[config.mk]
export PLATFORM = asap7
export DESIGN_NAME = dmux_stream_1byn
export DESIGN_NICKNAME = d
export VERILOG_FILES = /design/src/rtl/dmux_pkg.sv /design/src/rtl/dmux_rr_ptr.sv /design/src/rtl/dmux_stream_1byn.sv
export SDC_FILE = /design/constraint.sdc
export NUM_CORES = 1
export LEC_CHECK = 0
export ABC_CLOCK_PERIOD_IN_PS = 470
export BUFFER_PORTS_ARGS = -buffer_cell BUFx2_ASAP7_75t_R
export CORE_UTILIZATION = 50
export CORNER = WC
export DETAILED_ROUTE_END_ITERATION = 8
export GPL_ROUTABILITY_DRIVEN = 0
export PLACE_DENSITY = 0.83
export RECOVER_POWER = 25
export SLEW_MARGIN = 30
export SYNTH_ARGS = -nofsm -noshare
export SYNTH_HDL_FRONTEND = slang
export SYNTH_SLANG_ARGS = --single-unit
[constraint.sdc]
# times in ps, capacitances in fF
create_clock -name clk -period 470 [get_ports clk]
set_input_delay 141 -clock clk [delete_from_list [all_inputs] [get_ports clk]]
set_output_delay 141 -clock clk [all_outputs]
set_load 1 [all_outputs]
[src/rtl/dmux_pkg.sv]
// Shared types and helpers for the dmux_stream_1byn stream demultiplexer.
// Holds the holding-register state enum, the select-width helper and lane-slice helpers.
package dmux_pkg;

  // The holding register is either empty or holds one word.
  typedef enum logic {
    ST_EMPTY = 1'b0,
    ST_FULL  = 1'b1
  } state_e;

  // Width of a channel index for n channels. At least one bit.
  function automatic int sel_width(input int n);
    return (n <= 1) ? 1 : $clog2(n);
  endfunction

  // True when every select code addresses a real channel.
  function automatic bit is_pow2(input int n);
    return (n > 0) && ((n & (n - 1)) == 0);
  endfunction

  // Lowest bit of lane k in the packed output bus.
  function automatic int lane_lo(input int k, input int width);
    return k * width;
  endfunction

  // Highest bit of lane k in the packed output bus.
  function automatic int lane_hi(input int k, input int width);
    return (k * width) + width - 1;
  endfunction

endpackage : dmux_pkg

[src/rtl/dmux_rr_ptr.sv]
// Modulo-N wrapping pointer with an advance enable and synchronous reset.
// Supplies the destination channel when the demultiplexer runs in round-robin mode.
module dmux_rr_ptr
  import dmux_pkg::*;
#(
  parameter  int N  = 4,
  localparam int SW = sel_width(N)
) (
  input  logic          clk,
  input  logic          rst,
  input  logic          advance,
  output logic [SW-1:0] ptr
);

  // Step the pointer once per advance, wrapping from N-1 back to 0.
  always_ff @(posedge clk) begin
    if (rst) begin
      ptr <= '0;
    end else if (advance) begin
      ptr <= (ptr == SW'(N - 1)) ? '0 : ptr + 1'b1;
    end
  end

endmodule : dmux_rr_ptr

[src/rtl/dmux_stream_1byn.sv]
// Registered 1-to-N stream demultiplexer with valid/ready on every side.
// One holding register steers a word to a single output lane; the other lanes read 0.
// Optional round-robin steering is compiled in when DMUX_RR_EN is defined.
module dmux_stream_1byn
  import dmux_pkg::*;
#(
  parameter  int WIDTH = 8,
  parameter  int N     = 4,
  localparam int SW    = sel_width(N)
) (
  input  logic                 clk,
  input  logic                 rst,
  input  logic [WIDTH-1:0]     in_data,
  input  logic [SW-1:0]        in_sel,
  input  logic                 in_valid,
  output logic                 in_ready,
  output logic [N*WIDTH-1:0]   out_data,
  output logic [N-1:0]         out_valid,
  input  logic [N-1:0]         out_ready,
  output logic                 sel_err
`ifdef DMUX_RR_EN
  ,
  input  logic                 rr_mode
`endif
);

  state_e               state;
  logic                 in_xfer;
  logic                 out_xfer;
  logic                 use_rr;
  logic                 sel_bad;
  logic                 load_word;
  logic [SW-1:0]        dest_ch;
  logic [N-1:0]         load_valid;
  logic [N*WIDTH-1:0]   load_data;

  // out_valid is one-hot of the held channel, so the AND picks that consumer's ready.
  assign out_xfer = |(out_valid & out_ready);
  // Ready depends only on register state and out_ready, never on in_valid.
  assign in_ready = (state == ST_EMPTY) || out_xfer;
  assign in_xfer  = in_valid && in_ready;

`ifdef DMUX_RR_EN
  logic [SW-1:0] ptr;

  // Round-robin pointer advances only on words it actually steers.
  dmux_rr_ptr #(
    .N (N)
  ) u_rr_ptr (
    .clk     (clk),
    .rst     (rst),
    .advance (in_xfer && rr_mode),
    .ptr     (ptr)
  );

  assign use_rr  = rr_mode;
  assign dest_ch = rr_mode ? ptr : in_sel;
`else
  assign use_rr  = 1'b0;
  assign dest_ch = in_sel;
`endif

  // Out-of-range selects exist only when N leaves unused codes in the select field.
  if (is_pow2(N)) begin : g_sel_full
    assign sel_bad = 1'b0;
  end else begin : g_sel_partial
    assign sel_bad = (in_sel >= SW'(N));
  end

  // A bad select is still accepted but never reaches the holding register.
  assign load_word = in_xfer && (use_rr || !sel_bad);

  // Decode the destination into a one-hot valid and a lane-placed data word.
  always_comb begin
    // NOTE: every output of this block gets a default first so no path leaves it unassigned (no latch).
    load_valid = '0;
    load_data  = '0;
    for (int k = 0; k < N; k++) begin
      if (dest_ch == SW'(k)) begin
        load_valid[k]                            = 1'b1;
        load_data[lane_lo(k, WIDTH) +: WIDTH]    = in_data;
      end
    end
  end

  // Holding-register FSM with registered lane outputs and the select-error pulse.
  always_ff @(posedge clk) begin
    // NOTE: sequential state uses non-blocking assignment so every register samples pre-edge values.
    if (rst) begin
      // NOTE: the data lanes are reset too, because the outputs must read 0 straight after reset.
      state     <= ST_EMPTY;
      out_valid <= '0;
      out_data  <= '0;
      sel_err   <= 1'b0;
    end else begin
      sel_err <= in_xfer && !use_rr && sel_bad;
      unique case (state)
        ST_EMPTY: begin
          if (load_word) begin
            state     <= ST_FULL;
            out_valid <= load_valid;
            out_data  <= load_data;
          end
        end
        ST_FULL: begin
          if (load_word) begin
            // in_ready implies the held word left this cycle, so replace it directly.
            out_valid <= load_valid;
            out_data  <= load_data;
          end else if (out_xfer) begin
            state     <= ST_EMPTY;
            out_valid <= '0;
            out_data  <= '0;
          end
        end
        default: begin
          state     <= ST_EMPTY;
          out_valid <= '0;
          out_data  <= '0;
        end
      endcase
    end
  end

endmodule : dmux_stream_1byn
==> run metrics, run 1 <==
clock-pin transition on the worst setup and hold timing paths=49 ps; area growth from synthesis to layout=11.4%; leakage component of the power=345 nW; M2 usage=0.143; peak clock frequency supported by timing=2140 MHz; Async SR Flop Fraction=0; Global Route M3 Usage=0.134; Seq cells post-synth=37; aggregate routed wire length=449 um; post-synthesis share of cell area spent on xor and xnor gates=0; Initial Utilization=0.523; share of synthesized cell area in full adder, half adder and majority cells=0; most area-hungry cell type in the Yosys netlist=DFFHQNx1_ASAP7_75t_R; number of slew-limit violations in the final report=0; WS Path Type=register to output pin; maximum net fanout on the critical path=2; net count of the mapped netlist=208; H-tree lvl count=2; Post-DP HPWL=320 um; number of buffer cells added on primary ports=between 50 and 60; minimum clock period after layout=between 400 and 500 ps; clock skew after layout=7.03 ps; 1st-iter DRT viols=17; area fraction in compound gates after synthesis=0.247; yosys warns=1; pin count of the biggest net entering global routing=33; number of antenna cells inserted=0; DIE HEIGHT=9.01 um; Post-Syn Instances=approximately 190; overall power of the completed layout=between 100 and 150 uW; number of global-route vias before repair=1596; CP Launch Type=register; Peak supply drop=1.09 mV; startpoint of the worst setup timing path=out_valid[2]; start of the worst register-to-register path=out_valid[2]; number of setup violations in the final report=0; Worst Path Required=329 ps; dominant combinational cell family by area after synthesis=compound AO/OA/AOI/OAI gates; cell at the slowest stage of the critical path=DFFHQNx1_ASAP7_75t_R; TritonCTS clock tree=built; hold_buf cts=0; share of final-layout standard cells stronger than drive strength 1=0.443; worst hold path class=input pin to register; slowest cell delay on critical path=99 ps; RSZ-0062 raised after global routing=yes; number of buffers created by CTS=5; count of final hold-check violations=0; synth cell count leaders=DFFHQNx1_ASAP7_75t_R (37), INVx1_ASAP7_75t_R (37), AO32x1_ASAP7_75t_R (32); top post-synthesis cells by area=DFFHQNx1_ASAP7_75t_R (44%), AO32x1_ASAP7_75t_R (15%), BUFx3_ASAP7_75t_R (11%), INVx1_ASAP7_75t_R (6.6%), OA31x2_ASAP7_75t_R (3.6%); worst-case clock buffer depth=2; total of fill cells in the finished design=272; detailed-router iteration count before antenna repair=4; slew margin rel.=0.661; Worst path top cell family by delay=flip-flops; critical path depth in cells=4; kind of capture point of the worst setup path=output pin; grt peak-use layer=M2; I/O pins=55; routed wire length per instance=approximately 1.7 um; first-pass GRT wire length=694 um; Final Net Count=about 240; Mapped Area=24.6 um^2; drc violations=0; number of routed nets with antenna violations=0; outcome=complete, no violations; cells along the critical path=INVx3, AO222x2, OR2x2, BUFx3; number of core rows=25; Root Driver=BUFx2_ASAP7_75t_R; Die Span X=9.01 um; total power divided by cell area=4750 nW/um^2; syn avg cell area=between 0.1 and 0.15 um^2; worst setup path end=in_ready; share of the synthesized area in the top cell type=0.439; endpoint of the lowest-slack register-to-register path=out_data[18]; insertion delay to the later sink of the worst-skew pair=76 ps; floorplan die area=81.2 um^2; routed via count divided by cell count=6.43; Max Cap Violations=0; core footprint=47.0 um^2; reg2reg setup slack=63 ps; M4 GRT Util=0.0344; global-route congestion overflow total=0; Worst Reg-to-Reg Cells=6; Main synth FF type=DFFHQNx1_ASAP7_75t_R; WP buf/inv=2; Vias=1730; simple-gate share of the synthesized area=0.0783; sequential cell area fraction in the yosys report=0.439; unique cell type count in the Yosys netlist=21; final core utilization=0.582; number of sinks handled by clock tree synthesis=37; portion of the clock cycle consumed by the worst path in the final layout=0.993; Global Route Usage Sum=0.0696; Slew @ Worst Pin=109 ps; crit path DAT=326 ps
==> routing by layer <==
metal	wire [um]	vias to the layer above
M7	0	-
M6	0	0
M5	25	0
M4	53	36
M3	209	125
M2	160	898
M1	-	671
==> layout make-up <==
type	instances	area, um^2	area share
sequential	37	10.8	0.394
multi-input combinational	69	8.00	0.292
timing repair buffer	63	4.62	0.169
inverter	41	1.88	0.0687
tap	50	1.46	0.0532
clock buffer	8	0.583	0.0213
tie	1	0.0437	0.00160
==> worst min-delay path by stage <==
stage | from | cells past startpoint | end
finish | rst | 2 | state
global route | rst | 2 | state
CTS | rst | 2 | state
detailed placement | out_data[6] | 2 | out_data[6]
global placement | out_data[30] | 2 | out_data[30]
floorplan | out_data[0] | 3 | out_data[0]
==> cell families after synthesis <==
logic type | count (synthesis)
and+or+nand+nor | 22
buffers and inverters | 84
DFF | 37
other | 1
AOI/OAI and AO/OA | 47
==> what timing repair did <==
| action | CTS | global route |
|---|---|---|
| endpoints found under the setup margin | 1 | 1 |
| pin swaps | 2 | 2 |
| setup buffers | 3 | 1 |
| gates cloned | 0 | 0 |
| gates resized for setup | 1 | 0 |
==> layout by cell type, fill, tap and decap left out <==
cell / instances
BUFx2_ASAP7_75t_R: 69
INVx1_ASAP7_75t_R: 37
DFFHQNx1_ASAP7_75t_R: 37
AO32x1_ASAP7_75t_R: 32
AND2x2_ASAP7_75t_R: 8
AND3x1_ASAP7_75t_R: 8
OR2x2_ASAP7_75t_R: 4
OA21x2_ASAP7_75t_R: 4
OA31x2_ASAP7_75t_R: 4
AOI211x1_ASAP7_75t_R: 3
INVx2_ASAP7_75t_R: 2
INVx3_ASAP7_75t_R: 2
BUFx3_ASAP7_75t_R: 2
AO222x2_ASAP7_75t_R: 1
AO21x2_ASAP7_75t_R: 1
OAI22x1_ASAP7_75t_R: 1
OR3x1_ASAP7_75t_R: 1
NOR2x1_ASAP7_75t_R: 1
AOI21x1_ASAP7_75t_R: 1
TIELOx1_ASAP7_75t_R: 1
==> per-stage QoR <==
stage	setup TNS [ps]	std cells	worst slack, ps	instance area, um^2	hold slack (ps)
after global routing	-8.72	269	-8.72	27.4	62.5
after CTS	0	268	0.648	27.3	68.4
final	0	269	3.20	27.4	70.1
after detailed placement	0	257	13.1	26.5	99.8
after global placement	0	257	16.4	26.5	99.3
after floorplan	0	191	22.8	24.6	127
==> flip-flops by register name, summed over array words and instances, names as in the netlist <==
name and cells:
out_data 32, state 1, out_valid 4
==> power breakdown <==
group          internal (mW)  total [mW]  switching, mW
Combinational        0.00798      0.0181        0.00989
Clock                 0.0133      0.0353         0.0220
Sequential            0.0757      0.0765       0.000748
Total                 0.0970       0.130         0.0326
No activity file was read; power rests on OpenSTA's default activity.
==> run 2, diff against run 1 <==
--- a/config.mk
+++ b/config.mk
@@ -5,13 +5,14 @@
 export SDC_FILE = /design/constraint.sdc
 export NUM_CORES = 1
 export LEC_CHECK = 0
-export ABC_CLOCK_PERIOD_IN_PS = 470
+export ABC_AREA = 1
+export ABC_CLOCK_PERIOD_IN_PS = 580
 export BUFFER_PORTS_ARGS = -buffer_cell BUFx2_ASAP7_75t_R
 export CORE_UTILIZATION = 50
 export CORNER = WC
 export DETAILED_ROUTE_END_ITERATION = 8
 export GPL_ROUTABILITY_DRIVEN = 0
-export PLACE_DENSITY = 0.83
+export PLACE_DENSITY = 0.81
 export RECOVER_POWER = 25
 export SLEW_MARGIN = 30
 export SYNTH_ARGS = -nofsm -noshare
==> constraint.sdc (replaced) <==
# times in ps, capacitances in fF
create_clock -name clk -period 580 [get_ports clk]
set_input_delay 174 -clock clk [delete_from_list [all_inputs] [get_ports clk]]
set_output_delay 174 -clock clk [all_outputs]
set_load 1 [all_outputs]
==> run 2 against run 1 <==
Global-route usage is 0.40 points higher. Setup slack better by 80 ps. Count of clock-buffer cells in the layout unchanged. Sequential share of layout area decreased by 8.0 points. Critical path depth is 2 higher. Clock power is 18% lower. Synthesized cell count is 32% higher. First-iteration DRC count is 53% higher. Via count is 21% higher. Critical endpoint unchanged. Non-clock buffer count fell by 7. Critical path type is now input pin to output pin. Largest power group unchanged. Sequential cell count unchanged.
==> run metrics, run 2 <==
Main synth FF type=DFFHQNx1_ASAP7_75t_R; Slew @ Worst Pin=299 ps (+190 ps); Post-Syn Instances=253 (+32%); syn avg cell area=0.116 um^2 (-10%); start of the worst register-to-register path=out_valid[0]; number of antenna cells inserted=0 (unchanged); WS Path Type=input pin to output pin; post-route non-filler standard cell count=358 (+33%); startpoint of the tightest hold check path=out_data[24]; net count of the mapped netlist=270 (+30%); Final Net Count=318 (+35%); endpoint of the lowest-slack register-to-register path=out_data[8]; I/O pins=55 (unchanged); number of cells traversed by the worst hold path=3 (+1); outcome=complete, no violations; Post-DP HPWL=393 um (+23%); share of final-layout standard cells stronger than drive strength 1=0.262 (-0.181); TritonCTS clock tree=built; peak clock frequency supported by timing=2010 MHz; insertion delay to the later sink of the worst-skew pair=76 ps (about the same); Hold Path End=out_data[24]; share of the synthesized area in the top cell type=0.368 (-0.0706); kind of capture point of the worst setup path=output pin; reg2reg setup slack=145 ps (+82 ps); maximum net fanout on the critical path=2 (unchanged); number of buffers created by CTS=5 (unchanged); aggregate routed wire length=531 um (+18%); Initial Utilization=0.509 (-0.0139); first-pass GRT wire length=854 um (+23%); register with the most flip-flops=out_data; total of fill cells in the finished design=353 (+30%); Async SR Flop Fraction=0 (unchanged); worst-case clock buffer depth=2 (unchanged); hold_buf cts=0 (unchanged); global-route congestion overflow total=0 (unchanged); final core utilization=0.597 (+0.0142); total power divided by cell area=3290 nW/um^2 (-31%); count of final hold-check violations=0 (unchanged); RSZ-0062 raised after global routing=no; most area-hungry cell type in the Yosys netlist=DFFHQNx1_ASAP7_75t_R; leading cell type by number of instances after synthesis=NAND2x1_ASAP7_75t_R; CP Launch Type=input pin; routed via count divided by cell count=5.84 (-9.1%); Die Span X=9.65 um (+7.1%); number of setup violations in the final report=0 (unchanged); top post-synthesis cells by area=DFFHQNx1_ASAP7_75t_R (37%), NAND2x1_ASAP7_75t_R (22%), AOI21x1_ASAP7_75t_R (16%), AND3x1_ASAP7_75t_R (7.2%), INVx1_ASAP7_75t_R (5.8%); area growth from synthesis to layout=17.2%; number of global-route vias before repair=1987 (+24%); routed wire length per instance=1.48 um (-11%); Fin Setup TNS=0 ps (unchanged); Mapped Area=29.3 um^2 (+19%); clock-pin transition on the worst setup and hold timing paths=48 ps (about the same); drc violations=0 (unchanged); Seq cells post-synth=37 (unchanged); unique cell type count in the Yosys netlist=17 (-19%); Root Driver=BUFx2_ASAP7_75t_R; max FFs per register=32 (unchanged); number of buffer cells added on primary ports=53 (unchanged); portion of the clock cycle consumed by the worst path in the final layout=0.857; clock skew after layout=6.17 ps (-0.854 ps); synth cell count leaders=NAND2x1_ASAP7_75t_R (74), AOI21x1_ASAP7_75t_R (39), INVx1_ASAP7_75t_R (39); Global Route Usage Sum=0.0736 (+0.00399); detailed-router iteration count before antenna repair=3 (-1); leakage component of the power=416 nW (+21%); number of core rows=28 (+12%); number of slew-limit violations in the final report=0 (unchanged); core footprint=57.6 um^2 (+22%); number of placed instances with taps included=350 (+36%); yosys warns=1 (unchanged); sequential cell area fraction in the yosys report=0.368 (-0.0706); pin count of the biggest net entering global routing=37 (+12%); leading cell type in the layout, fill and taps excluded=NAND2x1_ASAP7_75t_R; slew margin rel.=0.0668 (-0.594); number of routed nets with antenna violations=0 (unchanged); Max Cap Violations=0 (unchanged); Worst Reg-to-Reg Cells=7 (+1); top library cells by usage in the layout, fill and taps aside=NAND2x1_ASAP7_75t_R (74), BUFx2_ASAP7_75t_R (62), INVx1_ASAP7_75t_R (40); floorplan die area=93.2 um^2 (+15%); Worst Path Required=406 ps (+77 ps); worst hold path class=register to register; number of sinks handled by clock tree synthesis=37 (unchanged); Vias=2092 (+21%); number of setup buffers added after CTS=0 (-3); Peak supply drop=0.927 mV (-15%); largest registers=out_data (32), out_valid (4), state (1); crit path DAT=323 ps (-3 ps); minimum clock period after layout=497 ps; DIE HEIGHT=9.65 um (+7.1%); 1st-iter DRT viols=26 (+9); H-tree lvl count=2 (unchanged); PostCTS Resize Cnt=0 (-1)
## run 2: cell count changes after synthesis, sizes merged, moves of 2 or more
| cell | delta |
|---|---|
| INV | +3 |
| BUF | -28 |
| AOI21 | +38 |
| OAI21 | +2 |
| AND3 | +16 |
| AO32 | -32 |
| OA31 | -4 |
| AOI211 | -3 |
| NAND2 | +76 |
| OR2 | -4 |
| NOR2 | +3 |
| OA21 | -4 |
## run 2: per-stage QoR
stage	hold WS, ps	instance area (um^2)	setup WS [ps]	power, mW
6_report	103	34.3	83.0	0.113
5_1_grt	106	34.3	70.0	0.116
4_1_cts	103	34.4	82.0	0.114
3_3_place_gp	103	33.8	84.8	0.0866
2_1_floorplan	105	29.3	148	0.0826
3_5_place_dp	103	33.8	82.6	0.0867
## run 2: cells by family (layout without fill, tap and decap cells)
family                 after synthesis  after routing  synth area share
AOI/OAI and AO/OA                   43             43             0.173
buffers and inverters               59            108             0.115
DFF                                 37             37             0.368
other                                1              1           0.00149
and+or+nand+nor                    113            113             0.341
## run 2: power breakdown
part           internal, mW  total, mW  leakage, nW  switching, mW
Clock                0.0108     0.0291         7.54         0.0183
Combinational       0.00710     0.0219          313         0.0145
Sequential           0.0612     0.0619         95.1       0.000657
## run 2: worst max path at each step
stage                  from       end  cells after the start
2_1_floorplan  out_ready[2]  in_ready                      4
3_3_place_gp   out_ready[2]  in_ready                      6
3_5_place_dp   out_ready[2]  in_ready                      6
4_1_cts        out_ready[2]  in_ready                      6
5_1_grt        out_valid[2]  in_ready                      6
6_report       out_ready[2]  in_ready                      6
## run 2: critical path: stages
cell,delay (ps)
BUFx2_ASAP7_75t_R,24
NAND2x1_ASAP7_75t_R,27
INVx2_ASAP7_75t_R,16
NOR2x1_ASAP7_75t_R,25
NAND2x1_ASAP7_75t_R,22
BUFx2_ASAP7_75t_R,34
## run 2: area by class of cell
cell class	count	area, um^2	share of cell area
inverter	44	2.01	0.0586
clock buffer	8	0.583	0.0170
tap	56	1.63	0.0476
timing repair buffer	56	4.20	0.122
sequential	37	10.8	0.314
tie	1	0.0437	0.00127
multi-input combinational	156	15.1	0.439
## run 2: layer usage
| layer | wire length [um] | share of wire | vias up | track usage |
|---|---|---|---|---|
| M2 | 215 | 0.40 | 1092 | 0.171 |
| M1 | - | - | 862 | - |
| M3 | 235 | 0.44 | 112 | 0.130 |
| M4 | 62 | 0.12 | 26 | 0.0349 |
| M6 | 0 | 0 | 0 | 0 |
| M5 | 19 | 0.036 | 0 | 0.0265 |
| M7 | 0 | 0 | - | 0 |
==> run 3, diff against run 2 <==
--- a/config.mk
+++ b/config.mk
@@ -8,13 +8,17 @@
 export ABC_AREA = 1
 export ABC_CLOCK_PERIOD_IN_PS = 580
 export BUFFER_PORTS_ARGS = -buffer_cell BUFx2_ASAP7_75t_R
-export CORE_UTILIZATION = 50
+export CELL_PAD_IN_SITES_DETAIL_PLACEMENT = 1
+export CELL_PAD_IN_SITES_GLOBAL_PLACEMENT = 1
+export CORE_UTILIZATION = 44
 export CORNER = WC
 export DETAILED_ROUTE_END_ITERATION = 8
 export GPL_ROUTABILITY_DRIVEN = 0
-export PLACE_DENSITY = 0.81
+export PLACE_DENSITY = 0.91
 export RECOVER_POWER = 25
 export SLEW_MARGIN = 30
 export SYNTH_ARGS = -nofsm -noshare
 export SYNTH_HDL_FRONTEND = slang
+export SYNTH_HIERARCHICAL = 1
+export SYNTH_MINIMUM_KEEP_SIZE = 0
 export SYNTH_SLANG_ARGS = --single-unit
==> run 3 against run 2 <==
Core utilization is 4.8 points lower. Non-clock buffer count is 2 higher. Design area is 1.4% higher. Count of clock-buffer cells in the layout stayed put. Setup slack worse by 2.9 ps. Clock power is 2% higher. Area after synthesis stayed put. Combinational power is 4% higher. Die area is 11% higher. Final cell count is 1.1% higher. Worst hold slack better by 0.17 ps. Via count is 0.33% lower. Largest cell class unchanged. Largest power group unchanged.
==> run metrics, run 3 <==
Post-DP HPWL=443 um (+13%); total power divided by cell area=3290 nW/um^2 (about the same); wl on M2=222 um (+3.3%); most area-hungry cell type in the Yosys netlist=DFFHQNx1_ASAP7_75t_R; routed wl M3=274 um (+17%); Hold Path End=out_data[31]; global-route congestion overflow total=0 (unchanged); slew margin rel.=0.0456 (-0.0212); aggregate routed wire length=587 um (+11%); number of global-route vias before repair=2108 (+6.1%); Slew @ Worst Pin=305 ps (+6.79 ps); share of final-layout standard cells stronger than drive strength 1=0.270 (+0.00815); post-synthesis share of cell area spent on xor and xnor gates=0 (unchanged); clock skew after layout=6.01 ps (-0.159 ps); clock-pin transition on the worst setup and hold timing paths=51 ps (+3 ps); yosys warns=32 (+31); DIE HEIGHT=10.2 um (+5.2%); number of core rows=29 (+3.6%); Post-Syn Instances=253 (unchanged); share of the synthesized area in the top cell type=0.368 (unchanged); top library cells by usage in the layout, fill and taps aside=NAND2x1_ASAP7_75t_R (74), BUFx2_ASAP7_75t_R (62), INVx1_ASAP7_75t_R (39), AOI21x1_ASAP7_75t_R (39), DFFHQNx1_ASAP7_75t_R (37); detailed-router iteration count before antenna repair=2 (-1); sequential cell area fraction in the yosys report=0.368 (unchanged); Mapped Area=29.3 um^2 (unchanged); Fin Setup TNS=0 ps (unchanged); number of slew-limit violations in the final report=0 (unchanged); minimum clock period after layout=500 ps (+2.89 ps); core footprint=63.4 um^2 (+10%); Peak supply drop=0.708 mV (-24%); largest registers=out_data (32), out_valid (4), state (1); Initial Utilization=0.462 (-0.0470); max FFs per register=32 (unchanged); Die Span X=10.2 um (+5.2%); number of routed nets with antenna violations=0 (unchanged); TritonCTS clock tree=built; Main synth FF type=DFFHQNx1_ASAP7_75t_R; start of the worst register-to-register path=out_valid[2]; number of buffers created by CTS=5 (unchanged); worst-case clock buffer depth=2 (unchanged); routed wire length per instance=1.62 um (+9.3%); RSZ-0062 raised after global routing=no; post-route non-filler standard cell count=362 (+1.1%); synth cell count leaders=NAND2x1_ASAP7_75t_R (74), AOI21x1_ASAP7_75t_R (39), INVx1_ASAP7_75t_R (39); syn avg cell area=0.116 um^2 (unchanged); drc violations=0 (unchanged); hold_buf cts=0 (unchanged); area fraction in compound gates after synthesis=0.173 (unchanged); highest routing layer actually used=M5; insertion delay to the later sink of the worst-skew pair=78 ps (+2 ps); Seq cells post-synth=37 (unchanged); Vias=2085 (-0.33%); routed via count divided by cell count=5.76 (-1.4%); CP Launch Type=input pin; reg2reg setup slack=122 ps (-23 ps); share of synthesized cell area in full adder, half adder and majority cells=0 (unchanged); number of setup buffers added after CTS=0 (unchanged); PostCTS Resize Cnt=0 (unchanged); Final Net Count=320 (+0.63%); area growth from synthesis to layout=18.9%; Worst path top cell family by delay=simple AND/OR/NAND/NOR gates; leading cell type in the layout, fill and taps excluded=NAND2x1_ASAP7_75t_R; first-pass GRT wire length=955 um (+12%); number of buffer cells added on primary ports=53 (unchanged); WP buf/inv=3 (unchanged); register with the most flip-flops=out_data; startpoint of the tightest hold check path=out_data[31]; number of cells traversed by the worst hold path=3 (unchanged); M4 wire length=64 um (+3.2%); combined area of the multi-input logic cells=15.1 um^2 (unchanged); cell at the slowest stage of the critical path=BUFx2_ASAP7_75t_R; leading cell type by number of instances after synthesis=NAND2x1_ASAP7_75t_R; top post-synthesis cells by area=DFFHQNx1_ASAP7_75t_R (37%), NAND2x1_ASAP7_75t_R (22%), AOI21x1_ASAP7_75t_R (16%), AND3x1_ASAP7_75t_R (7.2%), INVx1_ASAP7_75t_R (5.8%); maximum net fanout on the critical path=2 (unchanged); Async SR Flop Fraction=0 (unchanged); area taken by flip-flops and latches=10.8 um^2 (unchanged); simple-gate share of the synthesized area=0.341 (unchanged); I/O pins=55 (unchanged); number of sinks handled by clock tree synthesis=37 (unchanged); crit path DAT=326 ps (+3 ps); unique cell type count in the Yosys netlist=17 (unchanged); slowest cell delay on critical path=34 ps (about the same); dominant combinational cell family by area after synthesis=simple AND/OR/NAND/NOR gates; Max Cap Violations=0 (unchanged); endpoint of the lowest-slack register-to-register path=out_data[12]; Worst Reg-to-Reg Cells=8 (+1); cells along the critical path=BUFx2, NAND2x1, INVx2, NOR2x1, NAND2x1, BUFx2; count of final hold-check violations=0 (unchanged); leakage component of the power=425 nW (+2.2%); net count of the mapped netlist=270 (unchanged); portion of the clock cycle consumed by the worst path in the final layout=0.862 (+0.00498); H-tree lvl count=2 (unchanged); Worst Path Required=406 ps (about the same); peak clock frequency supported by timing=2000 MHz (-0.58%); pin count of the biggest net entering global routing=37 (unchanged); number of antenna cells inserted=0 (unchanged); number of setup violations in the final report=0 (unchanged); outcome=complete, no violations; number of placed instances with taps included=354 (+1.1%); total of fill cells in the finished design=502 (+42%); Global Route Usage Sum=0.0741 (+0.000495); worst hold path class=register to register; floorplan die area=103 um^2 (+11%); 1st-iter DRT viols=40 (+54%); Root Driver=BUFx2_ASAP7_75t_R; WS Path Type=input pin to output pin; kind of capture point of the worst setup path=output pin
-- run 3: cell counts after synthesis --
No cell type changed its count.
-- run 3: per-stage QoR --
step | cell area [um^2] | utilization | worst slack [ps] | hold slack (ps) | power [mW]
6_report | 34.8 | 0.549 | 80.1 | 103 | 0.115
3_3_place_gp | 33.8 | 0.533 | 85.7 | 103 | 0.0866
2_1_floorplan | 29.3 | - | 148 | 105 | 0.0826
3_5_place_dp | 34.3 | 0.540 | 78.3 | 103 | 0.0876
4_1_cts | 34.9 | 0.550 | 78.3 | 103 | 0.115
5_1_grt | 34.8 | 0.549 | 67.8 | 108 | 0.118
-- run 3: cells by family after synthesis --
family / after synthesis
flops: 37
compound gates: 43
other cells: 1
buf+inv: 59
simple gates: 113
-- run 3: routing by layer --
layer,up-vias,GRT usage
M1,866,-
M2,1097,0.152
M3,91,0.147
M4,31,0.0379
M5,0,0.0260
M6,0,0
M7,-,0
-- run 3: power breakdown --
group / internal (mW) / switching, mW
logic: 0.00777 / 0.0147
registers: 0.0611 / 0.000690
clock network: 0.0108 / 0.0190
total: 0.0797 / 0.0344
-- run 3: layout make-up --
class	instances	share of cell area
tap	58	0.0486
clock buffer	8	0.0168
tie	1	0.00126
sequential	37	0.310
timing repair buffer	58	0.132
multi-input combinational	156	0.433
inverter	44	0.0582
-- run 3: worst max path at each step --
| stage | start | to | slack (ps) | depth (start not counted) |
|---|---|---|---|---|
| 2_1_floorplan | out_ready[2] | in_ready | 148 | 4 |
| 3_3_place_gp | out_ready[2] | in_ready | 86 | 6 |
| 3_5_place_dp | out_ready[2] | in_ready | 78 | 6 |
| 4_1_cts | out_ready[2] | in_ready | 78 | 6 |
| 5_1_grt | out_valid[2] | in_ready | 68 | 6 |
| 6_report | out_ready[2] | in_ready | 80 | 6 |
-- run 3: tightest hold or removal path, stage by stage (launching register included) --
cell and delay (ps):
DFFHQNx1_ASAP7_75t_R 79, INVx1_ASAP7_75t_R 17, NAND2x1_ASAP7_75t_R 20, AOI21x1_ASAP7_75t_R 16
